$ cat config.mk
export PLATFORM = asap7
export DESIGN_NAME = kbd_event_fifo_flat
export DESIGN_NICKNAME = d
export VERILOG_FILES = /design/src/rtl/kbd_event_fifo_if.sv /design/src/rtl/kbd_event_fifo.sv /design/src/flat_wrapper.sv
export SDC_FILE = /design/constraint.sdc
export NUM_CORES = 1
export LEC_CHECK = 0
export ABC_AREA = 1
export ABC_CLOCK_PERIOD_IN_PS = 270
export BUFFER_PORTS_ARGS = -buffer_cell BUFx4_ASAP7_75t_R
export CAP_MARGIN = 40
export CORE_AREA = 2 2 15.9 16.1
export CORNER = TC
export CTS_CLUSTER_SIZE = 28
export DETAILED_ROUTE_END_ITERATION = 10
export DIE_AREA = 0 0 17.9 18.1
export GPL_TIMING_DRIVEN = 0
export PLACE_DENSITY = 0.65
export SKIP_LAST_GASP = 1
export SLEW_MARGIN = 20
export SYNTH_ARGS = -nofsm -noshare
export SYNTH_HDL_FRONTEND = slang
export SYNTH_SLANG_ARGS = --single-unit
$ cat constraint.sdc
# times in ps, capacitances in fF
create_clock -name clk -period 270 [get_ports clk]
set_input_delay 13.5 -clock clk [delete_from_list [all_inputs] [get_ports clk]]
set_output_delay 13.5 -clock clk [all_outputs]
set_load 1 [all_outputs]
$ cat src/rtl/kbd_event_fifo_if.sv
// ---------------------------------------------------------------------------
// kbd_event_fifo_if
// Bundles the scan-code input, the event handshake and the status outputs of
// kbd_event_fifo.
//   code      16  held PS/2 scan code {prefix, scan}
//   ev_ready   1  consumer accepts the head event
//   clr_ovf    1  clear the sticky overflow flag
//   ev_valid   1  FIFO non-empty, ev_data valid
//   ev_data   10  {brk, ext, scan}; 26 bits {ts, brk, ext, scan} when
//                 KBD_EVENT_TIMESTAMP_EN is defined
//   ev_count AW+1 stored entries, 0..DEPTH
//   overflow   1  sticky, an event was dropped
// Modports: master = producer/consumer side, slave = the FIFO block.
// Optional feature macro: KBD_EVENT_TIMESTAMP_EN.
// ---------------------------------------------------------------------------
interface kbd_event_fifo_if #(
  parameter int unsigned AW = 3
);
`ifdef KBD_EVENT_TIMESTAMP_EN
  localparam int unsigned DW = 26;
`else
  localparam int unsigned DW = 10;
`endif

  logic [15:0]   code;
  logic          ev_ready;
  logic          clr_ovf;
  logic          ev_valid;
  logic [DW-1:0] ev_data;
  logic [AW:0]   ev_count;
  logic          overflow;

  modport master (
    output code, ev_ready, clr_ovf,
    input  ev_valid, ev_data, ev_count, overflow
  );

  modport slave (
    input  code, ev_ready, clr_ovf,
    output ev_valid, ev_data, ev_count, overflow
  );
endinterface

$ cat src/rtl/kbd_event_fifo.sv
// ---------------------------------------------------------------------------
// kbd_event_fifo
// Watches the held scan code from the PS/2 receiver, turns every change into
// a key event {brk, ext, scan} and queues it in a show-ahead FIFO.
// Ports:
//   clk   system clock
//   rst   asynchronous active-high reset
//   bus   kbd_event_fifo_if.slave (code in, event handshake and status out)
// Parameters:
//   DEPTH FIFO entries, power of two >= 2
//   AW    pointer width, log2(DEPTH)
// Optional feature macro: KBD_EVENT_TIMESTAMP_EN stores a 16-bit free-running
// cycle count with each event (ev_data becomes {ts, brk, ext, scan}).
// ---------------------------------------------------------------------------
module kbd_event_fifo #(
  parameter int unsigned DEPTH = 8,
  parameter int unsigned AW    = 3
) (
  input  logic             clk,
  input  logic             rst,
  kbd_event_fifo_if.slave  bus
);

  localparam int unsigned EW = 10;
`ifdef KBD_EVENT_TIMESTAMP_EN
  localparam int unsigned DW = EW + 16;
`else
  localparam int unsigned DW = EW;
`endif
  localparam int unsigned CW = AW + 1;

  // Stage 1: code capture and previous-code history
  logic [15:0]   r_code;
  logic [15:0]   r_code_prev;

  // Stage 2: registered push request and decoded event
  logic          r_push;
  logic [EW-1:0] r_ev;

  // FIFO state
  logic [DW-1:0] r_mem [DEPTH];
  logic [AW-1:0] r_wr_ptr;
  logic [AW-1:0] r_rd_ptr;
  logic [CW-1:0] r_count;
  logic          r_valid;
  logic          r_ovf;

  // Decode and FIFO next-state wires
  logic          w_dec_ok;
  logic          w_brk;
  logic          w_ext;
  logic          w_change;
  logic          w_pop;
  logic          w_full;
  logic          w_wr_en;
  logic          w_drop;
  logic [DW-1:0] w_wr_data;
  logic [AW-1:0] w_wr_ptr_nxt;
  logic [AW-1:0] w_rd_ptr_nxt;
  logic [CW-1:0] w_count_nxt;
  logic          w_valid_nxt;
  logic          w_ovf_nxt;

  // Code history; code_prev starts at 0 so a non-zero code after reset fires once
  always_ff @(posedge clk or posedge rst) begin
    if (rst) begin
      r_code      <= 16'h0000;
      r_code_prev <= 16'h0000;
    end else begin
      r_code      <= bus.code;
      r_code_prev <= r_code;
    end
  end

  // Decode of the captured code into make/break/extended
  always_comb begin
    w_dec_ok = 1'b0;
    w_brk    = 1'b0;
    w_ext    = 1'b0;
    if (r_code == 16'h0000) begin
      w_dec_ok = 1'b0;
    end else if (r_code[15:8] == 8'h00) begin
      w_dec_ok = 1'b1;
    end else if (r_code[15:8] == 8'hE0) begin
      // E0 F0 is the extended-release prefix pair, not a key
      w_dec_ok = (r_code[7:0] != 8'hF0);
      w_ext    = 1'b1;
    end else if (r_code[15:8] == 8'hF0) begin
      w_dec_ok = 1'b1;
      w_brk    = 1'b1;
    end else begin
      w_dec_ok = 1'b0;
    end
  end

  assign w_change = w_dec_ok & (r_code != r_code_prev);

  // Push request is registered one edge after the change is seen
  always_ff @(posedge clk or posedge rst) begin
    if (rst) begin
      r_push <= 1'b0;
      r_ev   <= '0;
    end else begin
      r_push <= w_change;
      r_ev   <= {w_brk, w_ext, r_code[7:0]};
    end
  end

`ifdef KBD_EVENT_TIMESTAMP_EN
  logic [15:0] r_ts;

  // Free-running timestamp, wraps naturally
  always_ff @(posedge clk or posedge rst) begin
    if (rst) begin
      r_ts <= 16'h0000;
    end else begin
      r_ts <= r_ts + 16'd1;
    end
  end

  assign w_wr_data = {r_ts, r_ev};
`else
  assign w_wr_data = r_ev;
`endif

  // FIFO next state; a push into a full FIFO still lands when a pop frees the
  // head in the same cycle (wr_ptr == rd_ptr then, and the head is consumed)
  always_comb begin
    w_pop        = r_valid & bus.ev_ready;
    w_full       = (r_count == CW'(DEPTH));
    w_wr_en      = r_push & (~w_full | w_pop);
    w_drop       = r_push & w_full & ~w_pop;
    w_wr_ptr_nxt = r_wr_ptr;
    w_rd_ptr_nxt = r_rd_ptr;
    w_count_nxt  = r_count;
    w_ovf_nxt    = r_ovf;

    if (w_wr_en) begin
      w_wr_ptr_nxt = r_wr_ptr + AW'(1);
    end
    if (w_pop) begin
      w_rd_ptr_nxt = r_rd_ptr + AW'(1);
    end

    case ({w_wr_en, w_pop})
      2'b10:   w_count_nxt = r_count + CW'(1);
      2'b01:   w_count_nxt = r_count - CW'(1);
      default: w_count_nxt = r_count;
    endcase

    // A fresh drop outranks a clear request in the same cycle
    if (w_drop) begin
      w_ovf_nxt = 1'b1;
    end else if (bus.clr_ovf) begin
      w_ovf_nxt = 1'b0;
    end

    w_valid_nxt = (w_count_nxt != '0);
  end

  // FIFO control registers
  always_ff @(posedge clk or posedge rst) begin
    if (rst) begin
      r_wr_ptr <= '0;
      r_rd_ptr <= '0;
      r_count  <= '0;
      r_valid  <= 1'b0;
      r_ovf    <= 1'b0;
    end else begin
      r_wr_ptr <= w_wr_ptr_nxt;
      r_rd_ptr <= w_rd_ptr_nxt;
      r_count  <= w_count_nxt;
      r_valid  <= w_valid_nxt;
      r_ovf    <= w_ovf_nxt;
    end
  end

  // Storage array; contents are don't-care while empty, so no reset
  always_ff @(posedge clk) begin
    if (w_wr_en) begin
      r_mem[r_wr_ptr] <= w_wr_data;
    end
  end

  // Show-ahead head and status
  assign bus.ev_data  = r_mem[r_rd_ptr];
  assign bus.ev_valid = r_valid;
  assign bus.ev_count = r_count;
  assign bus.overflow = r_ovf;

endmodule
$ cat src/flat_wrapper.sv
// flat-port wrapper written by rule: the top's interface ports become plain ports
module kbd_event_fifo_flat 
#(
  parameter int unsigned DEPTH = 8,
  parameter int unsigned AW    = 3
)
  (clk, rst, bus_code, bus_ev_ready, bus_clr_ovf, bus_ev_valid, bus_ev_data, bus_ev_count, bus_overflow);
  kbd_event_fifo_if #(.AW(AW)) bus_i ();
  input  logic clk;
  input  logic rst;
  input wire logic [$bits(bus_i.code)-1:0] bus_code;
  input wire logic [$bits(bus_i.ev_ready)-1:0] bus_ev_ready;
  input wire logic [$bits(bus_i.clr_ovf)-1:0] bus_clr_ovf;
  output wire logic [$bits(bus_i.ev_valid)-1:0] bus_ev_valid;
  output wire logic [$bits(bus_i.ev_data)-1:0] bus_ev_data;
  output wire logic [$bits(bus_i.ev_count)-1:0] bus_ev_count;
  output wire logic [$bits(bus_i.overflow)-1:0] bus_overflow;
  assign bus_i.code = bus_code;
  assign bus_i.ev_ready = bus_ev_ready;
  assign bus_i.clr_ovf = bus_clr_ovf;
  assign bus_ev_valid = bus_i.ev_valid;
  assign bus_ev_data = bus_i.ev_data;
  assign bus_ev_count = bus_i.ev_count;
  assign bus_overflow = bus_i.overflow;
  kbd_event_fifo #(.DEPTH(DEPTH), .AW(AW)) u_core (.clk(clk), .rst(rst), .bus(bus_i));
endmodule
Word-level counts from Yosys, hierarchy flattened. Memory sizes are Yosys's and may differ from the RTL's. Cells that the tools add are included.

Shift-type cells: 0. Div/mod/pow operators: 0. Add/subtract/negate cells: 4. Reductions and logical operators: 4. $lt $le $gt $ge: 0. Bitwise operators: 8. Multiply operators: 0. Eq/ne operators: 7. Muxes and demuxes: 15.

Operators with widths (count): 8-bit == test (second input constant) (2); 16-bit zero test (1); 16-bit inequality test (1); 1-bit two-way mux (14); 8-bit zero test (1); 8-bit inequality test (second input constant) (1); 4-bit one-hot mux with 2 select lines (1); 3-bit by 1-bit adder with 3-bit output (second input constant) (2); 1-bit AND (5); 4-bit by 1-bit adder with 4-bit output (second input constant) (1); 4-bit == test (second input constant) (1); 4-bit nonzero test (1); 4-bit by 1-bit subtractor with 4-bit output (second input constant) (1); 2-bit by 1-bit == test with 1-bit output (second input constant) (1); 2-bit == test (second input constant) (1); 1-bit NOT (2); 2-bit nonzero test (1); 1-bit bitwise OR (1).

Memories: 1. Input bits: 20. Memory bits (read-only): 0. Register bits: 55. Output and inout port bits: 16. Memory bits (writable): 80. Latch bits: 0. Word-level logic and storage cells: 48.

Memory list: u_core.r_mem (depth 8, width 10, rd ports 1, clocked after memory_dff 0, write ports 1, line kbd_event_fifo.sv:41) `logic [DW-1:0] r_mem [DEPTH];`.

Logic depth before layout (Yosys ltp). Gate-level depths: netlist (run 1).

Depth after elaboration: 7. Mapped depth: 9. Mapped depth without buffers: 8.

Least setup slack after synthesis (run 1). Ideal clock, no wire load.

Kind: reg-to-reg. Start: register u_core.r_valid, in the netlist u_core.bus.ev_valid. End: register u_core.r_valid, in the netlist u_core.bus.ev_valid. Data required time: 242.9 ps. Arrival time: 238.9 ps. Setup slack: 4.0 ps. Period minus slack after synthesis: 266.0 ps. Cell stages (with the launch flop): 10. Library setup time: 27.1 ps. Cells stage by stage: DFFASRHQNx1 INVx4 AND3x1 BUFx6f FAx1 INVx1 OAI21x1 NAND2x1 NOR2x1 NAND3x1.

Word-level cells in the longest chain between the ends: 6. Elaborated cells between the ends (all ways): 7.

Ends and longest elaborated chain: start: declaration (line kbd_event_fifo.sv:45) `logic r_valid;`; start signal: assignment (line kbd_event_fifo.sv:173) `r_valid <= w_valid_nxt;`; 1-bit AND (*) (line kbd_event_fifo.sv:129) `w_pop = r_valid & bus.ev_ready;`; 1-bit bitwise OR (line kbd_event_fifo.sv:131) `w_wr_en = r_push & (~w_full | w_pop);`; 1-bit AND (line kbd_event_fifo.sv:131); 2-bit by 1-bit == test with 1-bit output / 2-bit == test (equally long branches) (line kbd_event_fifo.sv:145) `case ({w_wr_en, w_pop})`; 4-bit one-hot mux with 2 select lines (*) (line kbd_event_fifo.sv:145); named net u_core.w_count_nxt[1] (line kbd_event_fifo.sv:60) `logic [CW-1:0] w_count_nxt;`; 4-bit nonzero test (*) (line kbd_event_fifo.sv:158) `w_valid_nxt = (w_count_nxt != '0);`; named net u_core.w_valid_nxt (line kbd_event_fifo.sv:61) `logic w_valid_nxt;`.

The timed path passes the listed nets; every way through them passes the cells marked *. A chain may end at the register's enable or synchronous reset.

Final worst setup path (run 1).
Start: register u_core.r_rd_ptr[0]. End: output bus_ev_data[7].

Word-level cells in the longest chain between the ends: 1.

Ends and longest elaborated chain: start: declaration (line kbd_event_fifo.sv:43) `logic [AW-1:0] r_rd_ptr;`; start signal: assignment (line kbd_event_fifo.sv:171) `r_rd_ptr <= w_rd_ptr_nxt;`; memory read 8 x 10 bit; end: declaration (line flat_wrapper.sv:15) `output wire logic [$bits(bus_i.ev_data)-1:0] bus_ev_data;`.

No other way between the ends.

==> results of run 1 <==
==> logic make-up (layout without fill, tap and decap cells) <==
| family | after synthesis | after routing | share of synthesized area |
|---|---|---|---|
| other | 1 | 47 | 0.000517 |
| adders and majority gates | 1 | 1 | 0.00241 |
| buffers and inverters | 74 | 239 | 0.0686 |
| DFF | 127 | 127 | 0.487 |
| AOI/OAI and AO/OA | 192 | 192 | 0.232 |
| and+or+nand+nor | 143 | 143 | 0.164 |
| xor gates and xnor gates | 24 | 24 | 0.0455 |
==> worst register-to-register path: stages, from the launching register on <==
cell and delay [ps]:
DFFASRHQNx1 71, INVx2 27, BUFx6f 25, BUFx6f 19, BUFx6f 16, BUFx3 16
AND3x4 28, NAND2x1 10, XOR2x2 32
==> sequential cells by signal, indices dropped and copies added, names as in the netlist <==
register	flops
u_core.bus.overflow	1
u_core.bus.ev_valid	1
u_core.r_wr_ptr	3
u_core.r_ev	2
u_core.r_rd_ptr	3
u_core.r_code_prev	16
u_core.r_code	16
u_core.bus.ev_count	4
u_core.r_mem	80
u_core.r_push	1
==> through the flow <==
stage | instance area [sq um] | power [mW] | hold slack [ps] | std cells
after floorplan | 86.6 | 1.26 | 3.12 | 608
after global placement | 93.1 | 1.43 | 26.1 | 745
after detailed placement | 93.4 | 1.44 | 26.1 | 746
after CTS | 105 | 2.06 | 0.0443 | 860
after global routing | 107 | 2.18 | 0.0586 | 875
final | 107 | 2.12 | 5.26 | 875
==> worst max-delay path by stage <==
stage / start / endpoint
after detailed placement: u_core.bus.ev_valid / u_core.bus.ev_valid
after floorplan: u_core.bus.ev_valid / u_core.bus.ev_valid
after CTS: u_core.r_rd_ptr[0] / bus_ev_data[5]
final: u_core.r_rd_ptr[0] / bus_ev_data[7]
after global placement: u_core.bus.ev_valid / u_core.bus.ev_valid
after global routing: u_core.r_rd_ptr[0] / bus_ev_data[7]
==> area by class of cell <==
class | count | area, sq um
fill | 917 | 83.6
timing repair buffer | 135 | 11.9
multi-input combinational | 360 | 37.8
tap | 102 | 2.97
clock buffer | 20 | 3.82
clock inverter | 12 | 1.04
sequential | 127 | 41.1
buffer | 28 | 3.82
inverter | 44 | 2.20
tie | 47 | 2.06
==> metal layers <==
| layer | up-vias | share of wire | wire [um] | GRT usage |
|---|---|---|---|---|
| M1 | 2194 | - | - | - |
| M2 | 3147 | 0.38 | 668 | 0.142 |
| M3 | 221 | 0.53 | 927 | 0.142 |
| M4 | 27 | 0.075 | 132 | 0.0242 |
| M5 | 0 | 0.017 | 29 | 0.0166 |
| M6 | 0 | 0 | 0 | 0 |
| M7 | - | 0 | 0 | 0 |
==> timing repair <==
item,4_1_cts,5_1_grt
endpoints found under the setup margin,11,86
cloned,1,1
endpoints found under the hold margin,41,2
gates resized for setup,24,20
hold buffers,73,2
pin swaps,8,23
setup buffers,9,13
==> Yosys cell counts, types with 2 or more instances <==
| master | instances | area (sq um) |
|---|---|---|
| AO21x1 | 100 | 8.75 |
| NAND2x1 | 100 | 8.75 |
| OAI21x1 | 85 | 9.91 |
| DFFHQNx1 | 80 | 23.3 |
| DFFASRHQNx1 | 47 | 17.8 |
| INVx1 | 32 | 1.40 |
| XNOR2x2 | 17 | 2.73 |
| BUFx2 | 13 | 0.948 |
| AND4x1 | 10 | 1.02 |
| INVx2 | 10 | 0.583 |
| AND2x4 | 9 | 1.31 |
| BUFx6f | 9 | 1.31 |
| NOR2x1 | 8 | 0.700 |
| XOR2x2 | 7 | 1.12 |
| BUFx12f | 4 | 1.05 |
| BUFx3 | 4 | 0.350 |
| AND2x2 | 3 | 0.262 |
| AND3x1 | 3 | 0.262 |
| NAND3x1 | 3 | 0.481 |
| NOR2x2 | 3 | 0.437 |
| AOI211x1 | 2 | 0.350 |
| NAND2x2 | 2 | 0.292 |
==> power breakdown <==
part	total (mW)	switching [mW]	internal [mW]	leakage (nW)
clock network	0.558	0.248	0.311	6.85
registers	0.693	0.0627	0.630	25.5
logic	0.867	0.397	0.469	62.1
total	2.12	0.707	1.41	94.4
==> metrics.cfg, run 1 <==
[cts]
cts.reportedPaths.clkPinSlew_ps=16
cts_tree=done
cts-htree-levels=4
cts_buffers=17
clock-root-buffer=BUFx4
clk_latency_ps=84
cts_sinks=127
cts.path.max_buffers=2

[route]
routed_via_density=6.39
vias=5589
drc=0
wl_per_cell_um=2.01
wl_um=1760
drt_iter0_drc=103
first_pass_iters=3
ant_nets=0

[hold_path]
min-delay-start=bus_code[12]
whs_endpoint=u_core.r_code[12]
min_path_type=input port to register
hold_depth=5

[global_route]
grt_overflow=0
grt_max_degree=27
grt_usage=0.0669
grt_pass1_wl_um=2730
grt_pass1_vias=5358

[synthesis]
synthArstFlopShare=0.370
synth_area_sq_um=84.5
ys_warn_count=1
syn_inst=562
yosysUniqueCellTypes=33
synth_ff_type=DFFHQNx1
avgSynthCellArea_sq_um=0.150
synth_seq_cells=127
ys_seq_area_frac=0.487

[die]
die_w_um=17.9
coreArea_sq_um=190
rows=51
initial_core_util=0.444
die_y_um=18.1
dieArea_sq_um=324
io_pins=36

[cells_and_area]
area_growth_pct=26.3
post-route-util=0.561
layout-drive-gt1-share=0.332
diodes=0
nets=781
layout_common_cells=NAND2x1 (100), AO21x1 (100), OAI21x1 (85)

[sta]
fmax_mhz=2990
tns_ps=-607
slew_viol_final=0
tightest_slew_ps=91.7
finalCritPeriodShare=1.24
finalHoldViolCount=0
layout_min_cycle_time_ps=335
relSlewSlack=0.713
fin_skew_ps=5.94
finalWorstSetupSlack_ps=-64.6
setup_violations=10
grt_setup_unrepaired=yes

[worst_setup_path]
worstPathRequired_ps=257
timing.rr.start=u_core.r_rd_ptr[0]
crit_fanout=6
worst_path_dominant_cell_family=buffers and inverters
cp-end-kind=output pin
cpMaxStageDelayCell=DFFASRHQNx1
start_kind=register
cp_data_arrival_time_ps=321
ff2ff_path_depth=8
worstSetupPathDepth=8
cp_common_cell=AO21x1
cp_slowest_stage_delay_ps=69
crit_type=register to output pin
timing.rr.end=u_core.r_rd_ptr[2]
path_cells=INVx2, BUFx6f, BUFx6f, AO21x1, AO21x1, AO21x1, NAND2x1, BUFx4f
worst-path-buf-inv=4
rrSetupSlack_ps=7

[pwr]
ir_worst_vdd_mv=6.09
powerDensity_nw_per_um2=19800
p_leak_nw=94.4

[placement]
gp_routability_congestion=0.543
place_ws_ps=-8.10
port_buffers=35
hpwlAfterDp_um=1190

[flow_run]
cap_violations=0

[outcome]
status=complete, but fails checks
violations=negative setup slack

Power figures use the tool's default switching activity.
==> inputs of run 2 (changes only) <==
- CELL_PAD_IN_SITES_DETAIL_PLACEMENT: default -> 1
- CELL_PAD_IN_SITES_GLOBAL_PLACEMENT: default -> 1
- PLACE_DENSITY: 0.65 -> default
- PLACE_DENSITY_LB_ADDON: default -> 0.1
- TNS_END_PERCENT: default -> 50
==> metrics.cfg, run 2 (synthesis results as in run 1) <==
[route]
drc=0
wl_m4_um=132
dr_wl_m3_um=1040
wl_per_cell_um=2.25
topRoutingLayerUsed=M5
drt_iter0_drc=99
first_pass_iters=4
m2_length_um=759
vias=5649
routed_via_density=6.49
wl_um=1960
ant_nets=0

[worst_setup_path]
cp_data_arrival_time_ps=314
cp-end-kind=output pin
start_kind=register
crit_type=register to output pin
worstPathRequired_ps=257
crit_fanout=6

[sta]
finalCritPeriodShare=1.21
tightest_slew_ps=93.4
fmax_mhz=3060
slew_viol_final=0
finalWorstSetupSlack_ps=-57.3
relSlewSlack=0.708
finalHoldViolCount=0
grt_setup_unrepaired=yes
tns_ps=-557
fin_skew_ps=6.53
layout_min_cycle_time_ps=327
setup_violations=11

[pwr]
powerDensity_nw_per_um2=19800
p_leak_nw=93.4
ir_worst_vdd_mv=6.54

[die]
rows=51
coreArea_sq_um=190
dieArea_sq_um=324
die_w_um=17.9
initial_core_util=0.444
die_y_um=18.1
io_pins=36

[cells_and_area]
diodes=0
nets=777
layout_commonest_cell=NAND2x1
layout-drive-gt1-share=0.328
instances_no_fill=871
largest_reg_flops=80
layout_common_cells=NAND2x1 (100), AO21x1 (98), OAI21x1 (85)
regMostFlops=u_core.r_mem
area_growth_pct=25.7
post-route-util=0.558
reg.largest.list=u_core.r_mem: 80 flops, u_core.r_code: 16 flops, u_core.r_code_prev: 16 flops

[cts]
cts.path.max_buffers=2
cts_sinks=127
cts_tree=done
cts-htree-levels=4
cts.reportedPaths.clkPinSlew_ps=17
clock-root-buffer=BUFx4
cts_buffers=17
clk_latency_ps=85

[placement]
port_buffers=35
hpwlAfterDp_um=1280
place_inst=746
gp_routability_congestion=0.536

[global_route]
grt_overflow=0
grt_pass1_vias=5608
grt_max_degree=28
grt_usage=0.0736
grt_pass1_wl_um=2960

[hold_path]
min_path_type=input port to register

[outcome]
violations=negative setup slack
status=complete, but fails checks

[flow_run]
cap_violations=0

run 2: stage by stage:
stage	setup slack, ps	cell area, sq um	hold slack (ps)	total power [mW]
floorplan	4.01	86.6	3.12	1.26
global placement	-5.14	93.1	26.0	1.44
detailed placement	-11.6	93.4	26.1	1.45
finish	-57.3	106	4.33	2.11
global route	-69.3	106	1.38	2.17
CTS	-63.1	104	0.305	2.05
run 2: path summary, 6_finish.rpt:
path / to / slack (ps) / start / depth (start not counted)
max in group asynchronous: u_core.r_rd_ptr[2] / 202 / rst / 6
min reg2reg: u_core.r_mem[5][7] / 50 / u_core.r_mem[5][7] / 1
max: bus_ev_data[4] / -57 / u_core.r_rd_ptr[0] / 7
min in group asynchronous: u_core.r_code[8] / 11 / rst / 6
min: u_core.r_code[13] / 4 / bus_code[13] / 5
max reg2reg: u_core.bus.ev_valid / -3 / u_core.bus.ev_valid / 9
run 2: final cells by class:
type / count / area [sq um]
Tap cell: 102 / 2.97
Timing Repair Buffer: 129 / 11.2
Tie cell: 47 / 2.06
Inverter: 44 / 2.19
Buffer: 30 / 4.11
Clock buffer: 18 / 3.57
Clock inverter: 14 / 1.49
Multi-Input combinational cell: 360 / 37.6
Fill cell: 1265 / 84.1
Sequential cell: 127 / 41.1
run 2: per-layer routing:
layer / vias up / GRT usage
M1: 2186 / -
M2: 3223 / 0.151
M3: 210 / 0.162
M4: 30 / 0.0254
M5: 0 / 0.0169
M6: 0 / 0
M7: - / 0
run 2: critical path, stage by stage (launching register included):
cell and delay (ps):
DFFASRHQNx1 69, BUFx6f 29, BUFx6f 20, AO21x1 20
AO21x1 26, AO21x1 28, NAND2x1 17, BUFx4f 19
run 2: where the power goes:
part           total [mW]  leakage [nW]  switching (mW)  internal (mW)
logic               0.858          61.1           0.403          0.455
clock network       0.560          6.86           0.259          0.301
registers           0.690          25.5          0.0599          0.630
run 2: timing repair:
action,in CTS,in global routing
pin swaps,10,6
setup buffers,1,15
hold endpoints to repair,39,1
cloned,2,1
setup endpoints to repair,11,79
hold buffers,73,1
resized for setup,23,11
==> inputs of run 3 (changes only) <==
- ABC_CLOCK_PERIOD_IN_PS: 270 -> 300
- clock period: 270 -> 300 ps (I/O delays scaled with it)
==> metrics.cfg, run 3 (synthesis results as in run 1) <==
[worst_setup_path]
cp-end-kind=output pin
cp_common_cell=AO21x1
cpMaxStageDelayCell=DFFASRHQNx1
crit_fanout=6
start_kind=register
cp_slowest_stage_delay_ps=70
crit_type=register to output pin
path_cells=BUFx6f, BUFx6f, AO21x1, AO21x1, AO21x1, NAND2x1, BUFx4f
worst-path-buf-inv=3
cp_data_arrival_time_ps=314
worst_path_dominant_cell_family=compound AO/OA/AOI/OAI gates
rrSetupSlack_ps=25
worstPathRequired_ps=285

[pwr]
powerDensity_nw_per_um2=17700
power_mw=1.86
p_clk_frac=0.271
p_sw_mw=0.641
p_leak_nw=91.7
pwr-share-seq=0.336
power.internal_mw=1.22
sw_frac_of_total=0.344
combPwrFrac=0.393
ir_worst_vdd_mv=5.23

[route]
wl_um=1930
m2_length_um=747
vias=5568
drc=0
routed_via_density=6.49
wl_per_cell_um=2.25
drt_iter0_drc=132
wl_m4_um=133
first_pass_iters=3
ant_nets=0
dr_wl_m3_um=1020

[die]
die_y_um=18.1
dieArea_sq_um=324
die_w_um=17.9
coreArea_sq_um=190
initial_core_util=0.444
io_pins=36
rows=51

[cells_and_area]
instances_no_fill=858
nets=764
reg.largest.list=u_core.r_mem: 80 flops, u_core.r_code: 16 flops, u_core.r_code_prev: 16 flops
layout_common_cells=NAND2x1 (100), AO21x1 (98), OAI21x1 (85)
layout-drive-gt1-share=0.316
area_growth_pct=24.3
layout_commonest_cell=NAND2x1
largest_reg_flops=80
n_fill_cell=1263
post-route-util=0.552
diodes=0
regMostFlops=u_core.r_mem

[sta]
fmax_mhz=3040
layout_min_cycle_time_ps=329
relSlewSlack=0.723
slew_viol_final=0
setup_violations=10
finalWorstSetupSlack_ps=-29.1
finalHoldViolCount=0
tightest_slew_ps=88.6
fin_skew_ps=6.92
finalCritPeriodShare=1.10
grt_setup_unrepaired=yes

[cts]
cts_buffers=17
cts.reportedPaths.clkPinSlew_ps=15
cts_sinks=127
cts_tree=done
clock-root-buffer=BUFx4
clk_latency_ps=86
cts-htree-levels=4
cts.path.max_buffers=2

[placement]
place_inst=746
gp_routability_congestion=0.536
hpwlAfterDp_um=1280
place_ws_ps=18.4
port_buffers=35

[global_route]
grt_pass1_wl_um=2960
grt_max_degree=28
grt_usage=0.0736
grt_pass1_vias=5608
grt_overflow=0

[flow_run]
cap_violations=0

[outcome]
status=complete, but fails checks
violations=negative setup slack

[hold_path]
min_path_type=input port to register

run 3: cell count changes in the layout (fill, tap and decap cells not counted):
cell	previous run	this run
BUFx4f	7	8
BUFx3	21	10
BUFx6f	17	15
BUFx2	80	79
run 3: layer usage:
metal	vias up	share of wire	track usage
M4	28	0.069	0.0254
M3	200	0.53	0.162
M6	0	0	0
M2	3180	0.39	0.151
M5	0	0.016	0.0169
M7	-	0	0
M1	2160	-	-
run 3: stage by stage:
step,instance area (sq um),hold WS (ps),TNS [ps]
after floorplan,86.6,4.62,0
after global placement,93.1,27.5,0
after detailed placement,93.4,27.6,0
after CTS,104,1.80,-321
after global routing,105,0.527,-394
final,105,3.42,-272
run 3: what timing repair did:
item | in CTS | in global routing
setup endpoints to repair | 10 | 10
endpoints found under the hold margin | 39 | 0
hold buffers | 73 | 0
resized for setup | 23 | 10
cloned | 2 | 1
setup buffers | 1 | 3
pin swaps | 10 | 4
run 3: worst paths after layout:
kind                                      from                  end  cells past startpoint
setup / recovery            u_core.r_rd_ptr[0]       bus_ev_data[4]                      7
hold / removal                    bus_ev_ready   u_core.r_rd_ptr[0]                      4
setup reg to reg           u_core.bus.ev_valid  u_core.bus.ev_valid                      9
hold reg to reg             u_core.r_mem[5][7]   u_core.r_mem[5][7]                      1
max in group asynchronous                  rst   u_core.r_rd_ptr[2]                      6
min in group asynchronous                  rst     u_core.r_code[5]                      6
run 3: layout make-up:
type / count / area [sq um] / area share
flip-flops and latches: 127 / 41.1 / 0.392
repair buffers: 116 / 10.0 / 0.0952
well taps: 102 / 2.97 / 0.0283
clock inverters: 14 / 1.49 / 0.0142
clock buffers: 18 / 3.57 / 0.0340
inverters: 44 / 2.19 / 0.0208
plain buffers: 30 / 4.08 / 0.0388
multi-input cells: 360 / 37.6 / 0.358
tie cells: 47 / 2.06 / 0.0196
run 3: tightest hold or removal path: stages:
cell and delay, ps:
BUFx2 13, BUFx4 24, AND2x4 22, XOR2x2 27
run 3: power by group through the flow:
stage | logic, mW | registers [mW] | clock network, mW
6_report | 0.732 | 0.626 | 0.505
5_1_grt | 0.768 | 0.630 | 0.524
4_1_cts | 0.712 | 0.625 | 0.505
3_5_place_dp | 0.665 | 0.639 | 0
3_3_place_gp | 0.655 | 0.638 | 0
2_1_floorplan | 0.503 | 0.631 | 0
